<file path="config.mk">
export PLATFORM = ihp-sg13g2
export DESIGN_NAME = oam_dma_arbiter_flat
export DESIGN_NICKNAME = d
export VERILOG_FILES = /design/src/rtl/oam_dma_arbiter_if.sv /design/src/rtl/oam_dma_arbiter.sv /design/src/flat_wrapper.sv
export SDC_FILE = /design/constraint.sdc
export NUM_CORES = 1
export LEC_CHECK = 0
export BUFFER_PORTS_ARGS = -buffer_cell sg13g2_buf_2
export CAP_MARGIN = 20
export CORE_ASPECT_RATIO = 0.7
export CORE_MARGIN = 30
export CORE_UTILIZATION = 56
export CTS_BUF_LIST = sg13g2_buf_2 sg13g2_buf_4 sg13g2_buf_8
export DETAILED_ROUTE_END_ITERATION = 8
export GPL_TIMING_DRIVEN = 0
export PLACE_DENSITY = 0.87
export RECOVER_POWER = 25
export SYNTH_ARGS = -nofsm -noshare
export SYNTH_HDL_FRONTEND = slang
export SYNTH_SLANG_ARGS = --single-unit
export TNS_END_PERCENT = 30
</file>
<file path="constraint.sdc">
create_clock -name clk -period 2.8 [get_ports clk]
set_input_delay 0.56 -clock clk [delete_from_list [all_inputs] [get_ports clk]]
set_output_delay 0.56 -clock clk [all_outputs]
set_load 0.05 [all_outputs]
</file>
<file path="src/rtl/oam_dma_arbiter_if.sv">
// CPU-side and system-bus-side signal bundle for the sprite DMA arbiter.
// master: CPU/memory environment; slave: the arbiter itself.
interface oam_dma_arbiter_if #(
  parameter int ADDR_N = 16,
  parameter int DATA_N = 8
);
  logic [ADDR_N-1:0] cpu_addr;
  logic [DATA_N-1:0] cpu_wdata;
  logic              cpu_we;
  logic [DATA_N-1:0] cpu_rdata;
  logic              cpu_rdy;
  logic [ADDR_N-1:0] bus_addr;
  logic [DATA_N-1:0] bus_wdata;
  logic              bus_we;
  logic [DATA_N-1:0] bus_rdata;
  logic              dma_active;

  modport master (
    output cpu_addr, cpu_wdata, cpu_we, bus_rdata,
    input  cpu_rdata, cpu_rdy, bus_addr, bus_wdata, bus_we, dma_active
  );

  modport slave (
    input  cpu_addr, cpu_wdata, cpu_we, bus_rdata,
    output cpu_rdata, cpu_rdy, bus_addr, bus_wdata, bus_we, dma_active
  );
endinterface

</file>
<file path="src/rtl/oam_dma_arbiter.sv">
// Sprite (OAM) DMA controller and CPU/system-bus arbiter for the NES core.
// Optional macro DMA_ALIGN_EN adds the parity register and the ALIGN dummy cycle.
module oam_dma_arbiter #(
  parameter int              ADDR_N   = 16,
  parameter int              DATA_N   = 8,
  parameter logic [ADDR_N-1:0] DMA_REG  = 16'h4014,
  parameter logic [ADDR_N-1:0] DMA_DEST = 16'h2004
) (
  input  logic               clk,
  input  logic               reset,
  oam_dma_arbiter_if.slave   io
);
  localparam int CNT_N = ADDR_N - DATA_N;

  typedef enum logic [2:0] {
    ST_IDLE  = 3'd0,
    ST_HALT  = 3'd1,
    ST_READ  = 3'd2,
    ST_WRITE = 3'd3,
    ST_ALIGN = 3'd4
  } state_t;

  state_t             state_reg, state_next;
  logic [CNT_N-1:0]   counter_reg, counter_next;
  logic [DATA_N-1:0]  page_reg, page_next;
  logic [DATA_N-1:0]  buffer_reg, buffer_next;

  logic [ADDR_N-1:0]  bus_addr;
  logic [DATA_N-1:0]  bus_wdata;
  logic               bus_we;
  logic               cpu_rdy;
  logic               dma_active;
  logic               read_exit_direct;

`ifdef DMA_ALIGN_EN
  logic parity_reg;

  // Free-running cycle parity; READ must start on an even cycle.
  always_ff @(posedge clk) begin
    if (reset) begin
      parity_reg <= 1'b0;
    end else begin
      parity_reg <= ~parity_reg;
    end
  end

  assign read_exit_direct = parity_reg;
`else
  assign read_exit_direct = 1'b1;
`endif

  always_ff @(posedge clk) begin
    if (reset) begin
      state_reg   <= ST_IDLE;
      counter_reg <= '0;
      page_reg    <= '0;
      buffer_reg  <= '0;
    end else begin
      state_reg   <= state_next;
      counter_reg <= counter_next;
      page_reg    <= page_next;
      buffer_reg  <= buffer_next;
    end
  end

  always_comb begin
    state_next   = state_reg;
    counter_next = counter_reg;
    page_next    = page_reg;
    buffer_next  = buffer_reg;
    bus_addr     = io.cpu_addr;
    bus_wdata    = io.cpu_wdata;
    bus_we       = io.cpu_we;
    cpu_rdy      = 1'b0;
    dma_active   = 1'b1;

    case (state_reg)
      ST_IDLE: begin
        cpu_rdy    = 1'b1;
        dma_active = 1'b0;
        if (io.cpu_we && (io.cpu_addr == DMA_REG)) begin
          page_next    = io.cpu_wdata;
          counter_next = '0;
          state_next   = ST_HALT;
        end
      end

      ST_HALT: begin
        // Writes cannot be stalled, so only a read cycle ends the halt.
        if (!io.cpu_we) begin
          state_next = read_exit_direct ? ST_READ : ST_ALIGN;
        end
      end

`ifdef DMA_ALIGN_EN
      ST_ALIGN: begin
        bus_we     = 1'b0;
        state_next = ST_READ;
      end
`endif

      ST_READ: begin
        bus_addr    = {page_reg, counter_reg};
        bus_wdata   = buffer_reg;
        bus_we      = 1'b0;
        buffer_next = io.bus_rdata;
        state_next  = ST_WRITE;
      end

      ST_WRITE: begin
        bus_addr     = DMA_DEST;
        bus_wdata    = buffer_reg;
        bus_we       = 1'b1;
        counter_next = counter_reg + 1'b1;
        state_next   = (counter_reg == '1) ? ST_IDLE : ST_READ;
      end

      default: begin
        cpu_rdy    = 1'b1;
        dma_active = 1'b0;
        state_next = ST_IDLE;
      end
    endcase
  end

  assign io.cpu_rdata  = io.bus_rdata;
  assign io.cpu_rdy    = cpu_rdy;
  assign io.bus_addr   = bus_addr;
  assign io.bus_wdata  = bus_wdata;
  assign io.bus_we     = bus_we;
  assign io.dma_active = dma_active;

endmodule
</file>
<file path="src/flat_wrapper.sv">
// flat-port wrapper written by rule: the top's interface ports become plain ports
module oam_dma_arbiter_flat 
#(
  parameter int              ADDR_N   = 16,
  parameter int              DATA_N   = 8,
  parameter logic [ADDR_N-1:0] DMA_REG  = 16'h4014,
  parameter logic [ADDR_N-1:0] DMA_DEST = 16'h2004
)
  (clk, reset, io_cpu_addr, io_cpu_wdata, io_cpu_we, io_bus_rdata, io_cpu_rdata, io_cpu_rdy, io_bus_addr, io_bus_wdata, io_bus_we, io_dma_active);
  oam_dma_arbiter_if #(.ADDR_N(ADDR_N), .DATA_N(DATA_N)) io_i ();
  input  logic clk;
  input  logic reset;
  input wire logic [$bits(io_i.cpu_addr)-1:0] io_cpu_addr;
  input wire logic [$bits(io_i.cpu_wdata)-1:0] io_cpu_wdata;
  input wire logic [$bits(io_i.cpu_we)-1:0] io_cpu_we;
  input wire logic [$bits(io_i.bus_rdata)-1:0] io_bus_rdata;
  output wire logic [$bits(io_i.cpu_rdata)-1:0] io_cpu_rdata;
  output wire logic [$bits(io_i.cpu_rdy)-1:0] io_cpu_rdy;
  output wire logic [$bits(io_i.bus_addr)-1:0] io_bus_addr;
  output wire logic [$bits(io_i.bus_wdata)-1:0] io_bus_wdata;
  output wire logic [$bits(io_i.bus_we)-1:0] io_bus_we;
  output wire logic [$bits(io_i.dma_active)-1:0] io_dma_active;
  assign io_i.cpu_addr = io_cpu_addr;
  assign io_i.cpu_wdata = io_cpu_wdata;
  assign io_i.cpu_we = io_cpu_we;
  assign io_i.bus_rdata = io_bus_rdata;
  assign io_cpu_rdata = io_i.cpu_rdata;
  assign io_cpu_rdy = io_i.cpu_rdy;
  assign io_bus_addr = io_i.bus_addr;
  assign io_bus_wdata = io_i.bus_wdata;
  assign io_bus_we = io_i.bus_we;
  assign io_dma_active = io_i.dma_active;
  oam_dma_arbiter #(.ADDR_N(ADDR_N), .DATA_N(DATA_N), .DMA_REG(DMA_REG), .DMA_DEST(DMA_DEST)) u_core (.clk(clk), .reset(reset), .io(io_i));
endmodule
</file>
After elaboration in Yosys (flattened, before gate mapping) --
Cells that the tools add are included.
Word-level totals: logic and storage cells 31, RAM bits 0, output and inout bits 35, memories 0, memory bits (read-only) 0, flip-flop bits (word level) 27, bits in latches 0, input port bits 35
Cells by class: divide/modulo/power cells 0, multiply operators 0, bitwise gates (word level) 0, shifts and indexed selects 0, equality and inequality tests 7, reduce and logical (&&, ||, !) cells 8, $add $sub $neg 1, magnitude comparators 0, muxes and demuxes 11
Operator list (number):
- case mux 16 bit (2 select lines) | 1
- equality test 16 x 15 -> 1 bit, second input constant | 1
- 2-to-1 mux 8 bit | 2
- case mux 8 bit (2 select lines) | 1
- case mux 3 bit (4 select lines) | 1
- adder 8 x 1 -> 8 bit, second input constant | 1
- equality test 8 bit, second input constant | 1
- equality test 3 x 2 -> 1 bit, second input constant | 2
- 2-to-1 mux 3 bit | 2
- AND reduction 2 bit | 3
- equality test 3 x 1 -> 1 bit, second input constant | 1
- zero test 3 bit | 1
- OR reduction 3 bit | 1
- 2-to-1 mux 1 bit | 2
- 2-to-1 mux 2 bit | 1
- inequality test 2 x 1 -> 1 bit, second input constant | 1
- inequality test 2 bit, second input constant | 1
- case mux 1 bit (2 select lines) | 1
- nonzero test 2 bit | 1
- OR reduction 2 bit | 1
- logical AND 1 bit | 1

Logic depth before layout (Yosys ltp) --
Gate-level depths: netlist (run 1).
word-level depth 4, gate-level depth with buffers 7, mapped depth without buffers 5

Least setup slack after synthesis (run 1) --
OpenSTA, ideal clock, no wires.
path type in2out, start point input io_cpu_addr[13], end point output io_bus_addr[13], path buffers 0, required time 2.240 ns, cell stages on the path 2, arrival time 0.922 ns, path slack 1.318 ns, cells stage by stage inv_1 > a22oi_1
On the way: longest elaborated chain between the ends 1
Ends and longest elaborated chain:
- start, declared | RTL line flat_wrapper.sv:13 | input wire logic [$bits(io_i.cpu_addr)-1:0] io_cpu_addr;
- case mux 16 bit (2 select lines) | RTL line oam_dma_arbiter.sv:77 | case (state_reg)
- end, declared | RTL line flat_wrapper.sv:19 | output wire logic [$bits(io_i.bus_addr)-1:0] io_bus_addr;
No other way between the ends.

Final worst setup path (run 1) --
start point register u_core.state_reg[0], end point output io_bus_addr[5]
On the way: longest elaborated chain between the ends 2, elaborated cells on any way between the ends 3, classes of those cells 2 x eq/ne; 1 x mux
Ends and longest elaborated chain:
- start, declared | RTL line oam_dma_arbiter.sv:23 | state_t state_reg, state_next;
- start signal, assigned | RTL line oam_dma_arbiter.sv:59 | state_reg <= state_next;
- equality test 3 x 2 -> 1 bit | RTL line oam_dma_arbiter.sv:77
- case mux 16 bit (2 select lines) (*) | RTL line oam_dma_arbiter.sv:77
Every way passes the cells marked *; elsewhere a longest branch is shown, timed or not.

==> results.sh, run 1 <==
export IMPL_grt_first_pass_wirelength_mm=12.2
export IMPL_n_antenna_cell=0
export IMPL_drt_initial_drc_count=102
export IMPL_ios=70
export IMPL_ir_drop_v=0.00194
export IMPL_design_area_sq_um=4010
export IMPL_overflow=0
export IMPL_wl_mm=8.21
export IMPL_clock_sinks=26
export IMPL_synth_top_area_share_pct=41.3
export IMPL_ys_ff_latch=26
export IMPL_maxCapViolations=0
export IMPL_min_period_ns=2.07
export IMPL_io_buffers=68
export IMPL_clockBufferDepth=2
export IMPL_crit_required_ns=2.24
export IMPL_syn_to_final_growth_pct=29.9
export IMPL_dr_pass1_iters=4
export IMPL_yosysWarnings=1
export IMPL_post_route_period_util_pct=73.9
export IMPL_ctsHtreeMaxLevel=2
export IMPL_dr_total_vias=1689
export IMPL_drv_fanout=0
export IMPL_fp_row_count=16
export IMPL_max_freq_mhz=483
export IMPL_dpl_hpwl_mm=7.07
export IMPL_final_common_cell="buf_2"
export IMPL_synth_top_cell_by_area="dfrbpq_1"
export IMPL_clk_pin_slew_worst_paths_ns=0.05
export IMPL_syn_inst=203
export IMPL_fin_nets=349
export IMPL_place_area_sq_um=3960
export IMPL_start_kind="flop"
export IMPL_fin_tns_setup_ns=0
export IMPL_cts_root_buf="buf_4"
export IMPL_hold_path_class="reg -> reg"
export IMPL_dp_slack_ns=1.09
export IMPL_antenna_found_initial=0
export IMPL_arrival_ns=1.51
export IMPL_core_sq_um=5340
export IMPL_ant_nets=0
export IMPL_dieArea_sq_um=18200
export IMPL_routed_wl_metal4_um=142
export IMPL_finalSetupViolations=0
export IMPL_synth_area_top_cells="dfrbpq_1 41%, a21oi_1 5.9%, a22oi_1 5.6%"
export IMPL_post_drt_wl_per_cell_um=26.1
export IMPL_syn_area_per_cell_sq_um=15.2
export IMPL_final_cell_mix="67 x buf_2, 31 x buf_1, 26 x dfrbpq_1, 26 x tiehi, 24 x inv_1"
export IMPL_postCtsSetupBuffers=0
export IMPL_skew_ns=0.00182
export IMPL_vias_per_cell=5.38
export IMPL_metal2Wirelength_mm=4.30
export IMPL_wl_metal3_mm=3.77
export IMPL_synth_top_flop_cell="dfrbpq_1"
export IMPL_start_util_pct=57.8
export IMPL_hold_viol_final=0
export IMPL_chipHeight_um=122
export IMPL_setup_ws_ns=0.731
export IMPL_power_mw=0.758
export IMPL_cts_buffers=5
export IMPL_hold_buffers=0
export IMPL_endpoint_kind="output port"
export IMPL_taps=0
export IMPL_cellLeakagePower_nw=102
export IMPL_maxSlewHeadroom_pct=88.8
export IMPL_grt_use_total_pct=6.11
export IMPL_grt_max_degree=9
export IMPL_clk_latency_ns=0.19
export IMPL_dieWidth_um=149
export IMPL_p_per_area_nw_per_um2=189
export IMPL_gp_congestion=0.540
export IMPL_status="finished, final reports clean"
export IMPL_ctsResizeCount=0
export IMPL_cts_tree="built"
export IMPL_first_global_vias=1861
export IMPL_seq_area_frac_synth_pct=41.3
export IMPL_drv_slew=0
export IMPL_drc_errors=0
export IMPL_rsz0062_at_grt="false"
export IMPL_worst_pin_slew_ns=0.282
export IMPL_synth_distinct_cells=32
export IMPL_drive_gt1_share_pct=27.1
export IMPL_n_fill_cell=268
export IMPL_syn_cell_area_sq_um=3090
export IMPL_critPathMaxFanout=8
export IMPL_critical_path_class="reg -> out"
cell type report:
cell class              count  area [sq um]  area share (%)
clock buffers               5          72.6            1.81
repair buffers             79           689            17.2
tie cells                  26           189            4.71
multi-input cells         129          1380            34.5
clock inverters             2          10.9           0.272
inverters                  23           131            3.26
flip-flops and latches     26          1270            31.8
plain buffers              24           261            6.52
worst paths after layout:
check	end	startpoint	slack, ns	cells after the start
max	io_bus_addr[5]	u_core.state_reg[0]$_SDFFE_PP0P_	0.73	8
min	u_core.buffer_reg[1]$_SDFFE_PP0P_	u_core.buffer_reg[1]$_SDFFE_PP0P_	0.31	2
max reg2reg	u_core.buffer_reg[5]$_SDFFE_PP0P_	u_core.state_reg[0]$_SDFFE_PP0P_	1.47	7
min reg2reg	u_core.buffer_reg[1]$_SDFFE_PP0P_	u_core.buffer_reg[1]$_SDFFE_PP0P_	0.31	2
cells in the mapped netlist, types with 2 or more instances:
library cell / n
nor3_2: 7
buf_1: 14
nand3b_1: 2
nand4_1: 14
nor2b_1: 5
buf_8: 6
and3_1: 2
nor3_1: 3
o21ai_1: 10
mux2_1: 8
xor2_1: 5
nand2_1: 18
inv_1: 22
buf_2: 4
and2_1: 2
nor2_1: 4
a21oi_1: 20
nand3_1: 2
and4_1: 2
dfrbpq_1: 26
a22oi_1: 16
power breakdown:
| part | total [mW] | switching [mW] | internal (mW) |
|---|---|---|---|
| clock network | 0.149 | 0.0809 | 0.0683 |
| registers | 0.500 | 0.000000485 | 0.500 |
| logic | 0.109 | 0.0729 | 0.0362 |
layer usage:
metal / share of wire (%) / global-route usage, % / up-vias
Metal5: 0 / 0 / -
Metal4: 1.7 / 0.0257 / 0
Metal3: 46 / 10.3 / 31
Metal2: 52 / 14.6 / 746
Metal1: - / - / 912
kinds of logic (layout without fill, tap and decap cells):
group	count (synthesis)	in the layout	synth area share, %
compound gates	47	47	14.9
xor+xnor	6	6	2.82
buf+inv	47	133	13.3
flops	26	26	41.3
mux	8	8	4.70
other cells	1	26	0.235
simple gates	68	68	22.8
stage by stage:
stage                     std cells  utilization [%]  hold WS, ns
after floorplan                 228                -        0.278
after global placement          296             72.7        0.287
after detailed placement        307             74.2        0.293
after CTS                       314             75.8        0.306
after global routing            314             75.0        0.327
final                           314             75.0        0.308
worst max-delay path: stages, from the launching register on:
cell and delay (ns):
dfrbpq_1 0.19, buf_8 0.07, buf_1 0.13, nor2_1 0.26, buf_1 0.18, buf_1 0.20, a22oi_1 0.10, inv_1 0.04
buf_2 0.14
Power figures use the tool's default switching activity.
==> run 2, diff against run 1 <==
--- a/config.mk
+++ b/config.mk
@@ -5,15 +5,16 @@
 export SDC_FILE = /design/constraint.sdc
 export NUM_CORES = 1
 export LEC_CHECK = 0
+export ABC_AREA = 1
 export BUFFER_PORTS_ARGS = -buffer_cell sg13g2_buf_2
 export CAP_MARGIN = 20
 export CORE_ASPECT_RATIO = 0.7
 export CORE_MARGIN = 30
-export CORE_UTILIZATION = 56
+export CORE_UTILIZATION = 51
 export CTS_BUF_LIST = sg13g2_buf_2 sg13g2_buf_4 sg13g2_buf_8
 export DETAILED_ROUTE_END_ITERATION = 8
 export GPL_TIMING_DRIVEN = 0
-export PLACE_DENSITY = 0.87
+export PLACE_DENSITY = 0.81
 export RECOVER_POWER = 25
 export SYNTH_ARGS = -nofsm -noshare
 export SYNTH_HDL_FRONTEND = slang
==> constraint.sdc (replaced) <==
create_clock -name clk -period 2.2 [get_ports clk]
set_input_delay 0.44 -clock clk [delete_from_list [all_inputs] [get_ports clk]]
set_output_delay 0.44 -clock clk [all_outputs]
set_load 0.05 [all_outputs]
==> run 2 against run 1 <==
Effect of this change:
- clock power grew 28%
- core utilization shrank 4.5 points
- cell count grew 0.96%
- synthesized cell count grew 1.5%
- routed wire length shrank 5.2%
- critical endpoint is now io_bus_addr[15]
- global-route usage shrank 0.47 points
- critical path depth grew 1
==> results.sh, run 2 <==
export IMPL_drv_slew=0
export IMPL_n_antenna_cell=0
export IMPL_dieArea_sq_um=18300
export IMPL_rsz0062_at_grt="false"
export IMPL_vias_per_cell=4.98
export IMPL_crit_chain="buf_8 -> buf_1 -> inv_1 -> nor2_2 -> buf_2 -> buf_1 -> nand2_1 -> o21ai_1 -> buf_2"
export IMPL_metal2Wirelength_mm=4.01
export IMPL_hold_viol_final=0
export IMPL_synth_area_top_cells="dfrbpq_1 45%, o21ai_1 11%, a21oi_1 8.3%"
export IMPL_ctsResizeCount=0
export IMPL_syn_cell_area_sq_um=2850
export IMPL_io_buffers=69
export IMPL_maxCapViolations=0
export IMPL_overflow=0
export IMPL_crit_cells=9
export IMPL_finalSetupViolations=0
export IMPL_skew_ns=0.00132
export IMPL_routed_wl_metal4_um=81
export IMPL_yosysMostFrequentCell="o21ai_1"
export IMPL_dpl_hpwl_mm=6.77
export IMPL_final_cell_mix="62 x buf_2, 34 x o21ai_1, 32 x inv_1"
export IMPL_post_drt_wl_per_cell_um=24.6
export IMPL_fp_row_count=16
export IMPL_synth_top_cell_by_area="dfrbpq_1"
export IMPL_clk_latency_ns=0.19
export IMPL_arrival_ns=1.59
export IMPL_r2r_cells=10
export IMPL_r2r_end="u_core.counter_reg[2]$_SDFFE_PP0P_"
export IMPL_min_period_ns=2.03
export IMPL_cts_tree="built"
export IMPL_hold_buffers=0
export IMPL_first_global_vias=1676
export IMPL_fin_nets=352
export IMPL_fin_tns_setup_ns=0
export IMPL_yosysWarnings=1
export IMPL_startpoint="u_core.state_reg[1]$_SDFFE_PP0P_"
export IMPL_ant_nets=0
export IMPL_hold_path_class="reg -> reg"
export IMPL_worst_pin_slew_ns=0.234
export IMPL_start_kind="flop"
export IMPL_antenna_found_initial=0
export IMPL_clk_pin_slew_worst_paths_ns=0.05
export IMPL_critical_path_max_stage_delay_ns=0.21
export IMPL_status="finished, final reports clean"
export IMPL_synth_common_cells="34 x o21ai_1, 30 x inv_1, 26 x a21oi_1, 26 x dfrbpq_1, 24 x nand2_1"
export IMPL_start_util_pct=53.0
export IMPL_synth_top_area_share_pct=44.7
export IMPL_wl_metal3_mm=3.70
export IMPL_crit_required_ns=1.76
export IMPL_syn_area_per_cell_sq_um=13.8
export IMPL_r2r_start="u_core.state_reg[1]$_SDFFE_PP0P_"
export IMPL_gp_congestion=0.543
export IMPL_clockBufferDepth=2
export IMPL_maxSlewHeadroom_pct=90.7
export IMPL_holdWs_ns=0.298
export IMPL_critical_path_top_delay_family="buffers and inverters"
export IMPL_drt_initial_drc_count=100
export IMPL_postCtsSetupBuffers=0
export IMPL_crit_buf_inv=6
export IMPL_max_freq_mhz=493
export IMPL_crit_slowest_cell="buf_1"
export IMPL_critPathMaxFanout=8
export IMPL_grt_max_degree=9
export IMPL_drv_fanout=0
export IMPL_syn_inst=206
export IMPL_cts_root_buf="buf_4"
export IMPL_clock_sinks=26
export IMPL_chipHeight_um=123
export IMPL_taps=0
export IMPL_dieWidth_um=149
export IMPL_dr_total_vias=1580
export IMPL_grt_first_pass_wirelength_mm=11.4
export IMPL_ios=70
export IMPL_endpoint_kind="output port"
export IMPL_ir_drop_v=0.00212
export IMPL_ctsHtreeMaxLevel=2
export IMPL_synth_top_flop_cell="dfrbpq_1"
export IMPL_cts_buffers=5
export IMPL_wl_mm=7.79
export IMPL_regToRegSetupSlack_ns=0.59
export IMPL_drive_gt1_share_pct=26.5
export IMPL_dr_pass1_iters=4
export IMPL_grt_use_total_pct=5.64
export IMPL_post_route_period_util_pct=92.2
export IMPL_synth_distinct_cells=21
export IMPL_critical_path_class="reg -> out"
export IMPL_drc_errors=0
export IMPL_final_common_cell="buf_2"
export IMPL_seq_area_frac_synth_pct=44.7
export IMPL_cellLeakagePower_nw=113
export IMPL_ys_ff_latch=26
export IMPL_syn_to_final_growth_pct=33.1
export IMPL_core_sq_um=5370
export IMPL_endpoint="io_bus_addr[15]"
export IMPL_p_per_area_nw_per_um2=254
-- run 2: per-stage QoR --
stage               instance area [sq um]  power (mW)  cells  worst slack (ns)  utilization [%]
floorplan                            3030       0.727    231             0.792                -
global placement                     3650       0.783    300             0.773             68.0
detailed placement                   3730       0.785    310             0.385             69.4
CTS                                  3810       0.969    317             0.160             70.9
global route                         3790       0.993    317            0.0434             70.6
finish                               3790       0.963    317             0.173             70.6
-- run 2: kinds of logic (layout without fill, tap and decap cells) --
| group | count (synthesis) | count (layout) | synth area share, % |
|---|---|---|---|
| compound gates | 63 | 63 | 20.4 |
| buf+inv | 49 | 135 | 12.1 |
| flops | 26 | 26 | 44.7 |
| mux | 8 | 8 | 5.10 |
| other cells | 1 | 26 | 0.255 |
| simple gates | 59 | 59 | 17.4 |
-- run 2: final cells by class --
cell class / count / area [sq um]
Clock buffer: 5 / 72.6
Sequential cell: 26 / 1270
Multi-Input combinational cell: 130 / 1220
Inverter: 33 / 185
Fill cell: 304 / 1580
Tie cell: 26 / 189
Clock inverter: 2 / 10.9
Timing Repair Buffer: 79 / 684
Buffer: 16 / 158
-- run 2: where the power goes --
part	switching (mW)	internal, mW
registers	0.00000140	0.636
clock network	0.103	0.0869
logic	0.0934	0.0436
-- run 2: how the worst min path moves through the flow --
stage                                                   from                                 end  depth (start not counted)
after floorplan              u_core.page_reg[6]$_SDFFE_PP0P_     u_core.page_reg[6]$_SDFFE_PP0P_                          2
after global placement       u_core.page_reg[7]$_SDFFE_PP0P_     u_core.page_reg[7]$_SDFFE_PP0P_                          2
after detailed placement     u_core.page_reg[6]$_SDFFE_PP0P_     u_core.page_reg[6]$_SDFFE_PP0P_                          2
after CTS                    u_core.page_reg[6]$_SDFFE_PP0P_     u_core.page_reg[6]$_SDFFE_PP0P_                          2
after global routing      u_core.counter_reg[7]$_SDFFE_PP0P_  u_core.counter_reg[7]$_SDFFE_PP0P_                          2
final                        u_core.page_reg[6]$_SDFFE_PP0P_     u_core.page_reg[6]$_SDFFE_PP0P_                          2
-- run 2: per-layer routing --
layer / up-vias / part of all wire (%) / track usage, %
Metal4: 0 / 1.0 / 0
Metal3: 15 / 47 / 9.89
Metal1: 877 / - / -
Metal2: 688 / 51 / 12.9
Metal5: - / 0 / 0
-- run 2: worst min-delay path, cell delays in order (launching register included) --
cell	delay, ns
dfrbpq_1	0.19
inv_1	0.03
a21oi_1	0.05
==> run 3, diff against run 2 <==
--- a/config.mk
+++ b/config.mk
@@ -10,11 +10,11 @@
 export CAP_MARGIN = 20
 export CORE_ASPECT_RATIO = 0.7
 export CORE_MARGIN = 30
-export CORE_UTILIZATION = 51
+export CORE_UTILIZATION = 44
 export CTS_BUF_LIST = sg13g2_buf_2 sg13g2_buf_4 sg13g2_buf_8
 export DETAILED_ROUTE_END_ITERATION = 8
 export GPL_TIMING_DRIVEN = 0
-export PLACE_DENSITY = 0.81
+export PLACE_DENSITY = 0.71
 export RECOVER_POWER = 25
 export SYNTH_ARGS = -nofsm -noshare
 export SYNTH_HDL_FRONTEND = slang
==> constraint.sdc (replaced) <==
create_clock -name clk -period 2.2 [get_ports clk]
set_input_delay 0.11 -clock clk [delete_from_list [all_inputs] [get_ports clk]]
set_output_delay 0.11 -clock clk [all_outputs]
set_load 0.05 [all_outputs]
==> run 3 against run 2 <==
Effect of this change:
- critical path depth unchanged
- global-route usage down 0.080 points
- core utilization down 9.0 points
- register-to-register slack worse by 0.03 ns
- routed wire length up 2.8%
- critical endpoint unchanged
- critical path type unchanged
- via count up 0.57%
- sequential power about the same
- die area up 8.7%
==> results.sh, run 3 (synthesis gave the netlist of run 2 again) <==
export IMPL_dp_slack_ns=0.623
export IMPL_finalSetupViolations=0
export IMPL_n_antenna_cell=0
export IMPL_grt_max_degree=9
export IMPL_maxSlewHeadroom_pct=85.4
export IMPL_whs_path_depth=2
export IMPL_cts_buffers=5
export IMPL_crit_buf_inv=6
export IMPL_cellLeakagePower_nw=158
export IMPL_skew_ns=0.00276
export IMPL_ant_nets=0
export IMPL_clock_sinks=26
export IMPL_io_buffers=69
export IMPL_post_drt_wl_per_cell_um=25.3
export IMPL_drt_initial_drc_count=58
export IMPL_maxCapViolations=0
export IMPL_p_sw_share_pct=20.9
export IMPL_endpoint_kind="output port"
export IMPL_cts_root_buf="buf_4"
export IMPL_ctsResizeCount=0
export IMPL_dr_total_vias=1589
export IMPL_postCtsSetupBuffers=0
export IMPL_worst_pin_slew_ns=0.366
export IMPL_regToRegSetupSlack_ns=0.56
export IMPL_startpoint="u_core.state_reg[1]$_SDFFE_PP0P_"
export IMPL_post_route_period_util_pct=84.4
export IMPL_pwr_share_seq_pct=65.6
export IMPL_multi_input_area_sq_um=1210
export IMPL_grt_use_total_pct=5.57
export IMPL_clockBufferDepth=2
export IMPL_syn_to_final_growth_pct=32.7
export IMPL_stdcell_count=317
export IMPL_r2r_start="u_core.state_reg[1]$_SDFFE_PP0P_"
export IMPL_start_kind="flop"
export IMPL_ios=70
export IMPL_hold_path_class="in -> reg"
export IMPL_ctsHtreeMaxLevel=2
export IMPL_drive_gt1_share_pct=24.9
export IMPL_clk_pin_slew_worst_paths_ns=0.05
export IMPL_start_util_pct=46.4
export IMPL_first_global_vias=1687
export IMPL_dieWidth_um=156
export IMPL_final_cell_mix="59 x buf_2, 34 x o21ai_1, 33 x buf_1"
export IMPL_cts_tree="built"
export IMPL_switchingPower_mw=0.203
export IMPL_gp_congestion=0.541
export IMPL_power_frac_clock_pct=20.3
export IMPL_crit_slowest_cell="nor2_1"
export IMPL_crit_required_ns=2.09
export IMPL_setup_ws_ns=0.343
export IMPL_critical_path_max_stage_delay_ns=0.30
export IMPL_critical_path_class="reg -> out"
export IMPL_rsz0062_at_grt="false"
export IMPL_critical_path_top_delay_family="buffers and inverters"
export IMPL_hold_buffers=0
export IMPL_drv_slew=0
export IMPL_min_period_ns=1.86
export IMPL_p_int_mw=0.766
export IMPL_p_per_area_nw_per_um2=257
export IMPL_fp_row_count=17
export IMPL_chipHeight_um=127
export IMPL_vias_per_cell=5.01
export IMPL_drc_errors=0
export IMPL_max_freq_mhz=539
export IMPL_ir_drop_v=0.00339
export IMPL_clk_latency_ns=0.20
export IMPL_arrival_ns=1.75
export IMPL_grt_first_pass_wirelength_mm=11.7
export IMPL_dieArea_sq_um=19900
export IMPL_combPwrFrac_pct=14.1
export IMPL_r2r_end="u_core.counter_reg[2]$_SDFFE_PP0P_"
export IMPL_wl_mm=8.01
export IMPL_fin_tns_setup_ns=0
export IMPL_overflow=0
export IMPL_dp_cells=310
export IMPL_hold_viol_final=0
export IMPL_taps=0
export IMPL_drv_fanout=0
export IMPL_status="finished, final reports clean"
export IMPL_final_common_cell="buf_2"
export IMPL_holdPathEnd="u_core.counter_reg[4]$_SDFFE_PP0P_"
export IMPL_ff_latch_area_sq_um=1270
export IMPL_r2r_cells=10
export IMPL_n_fill_cell=373
export IMPL_fin_nets=352
export IMPL_core_sq_um=6140
export IMPL_antenna_found_initial=0
export IMPL_hp_start="reset"
export IMPL_dpl_hpwl_mm=6.80
export IMPL_crit_chain="buf_8 -> buf_1 -> inv_1 -> nor2_1 -> buf_2 -> buf_1 -> nand2_1 -> o21ai_1 -> buf_2"
export IMPL_dr_pass1_iters=4
export IMPL_critPathMaxFanout=8
[run 3: cell count changes in the layout (fill, tap and decap cells not counted)]
cell / change
buf_1: +3
nor2_1: +1
nand2_2: -1
nand2_1: +1
nor2_2: -1
buf_2: -3
[run 3: layout make-up]
class,instances,share of cell area (%)
Buffer,16,4.18
Tie cell,26,5.00
Sequential cell,26,33.7
Clock buffer,5,1.92
Timing Repair Buffer,79,18.0
Inverter,33,4.90
Clock inverter,2,0.288
Multi-Input combinational cell,130,32.0
[run 3: power groups by stage]
stage	sequential, mW	combinational (mW)	clock (mW)
final	0.636	0.137	0.197
after global routing	0.635	0.147	0.220
after CTS	0.636	0.140	0.200
after detailed placement	0.646	0.140	0
after global placement	0.646	0.138	0
after floorplan	0.646	0.0813	0
[run 3: worst max path at each step]
stage,endpoint,slack [ns],depth (start not counted)
5_1_grt,io_bus_addr[3],0.20,9
4_1_cts,io_bus_addr[15],0.45,9
3_3_place_gp,io_bus_addr[2],1.07,6
3_5_place_dp,u_core.counter_reg[2]$_SDFFE_PP0P_,0.62,10
2_1_floorplan,u_core.counter_reg[3]$_SDFFE_PP0P_,1.08,7
6_report,io_bus_addr[15],0.34,9
[run 3: metrics by stage]
stage | hold WS (ns) | cell area, sq um | power (mW) | utilization, %
after detailed placement | 0.266 | 3730 | 0.785 | 60.7
after global placement | 0.269 | 3650 | 0.783 | 59.5
after floorplan | 0.163 | 3030 | 0.727 | -
final | 0.0578 | 3780 | 0.969 | 61.5
after CTS | 0.0454 | 3810 | 0.976 | 62.1
after global routing | 0.0431 | 3780 | 1.00 | 61.5
[run 3: per-layer routing]
layer   GRT usage, %  vias to the layer above  wire length [um]
Metal4             0                        0               175
Metal3          9.20                       15              3590
Metal2          13.5                      699              4240
Metal5             0                        -                 0
Metal1             -                      875                 -
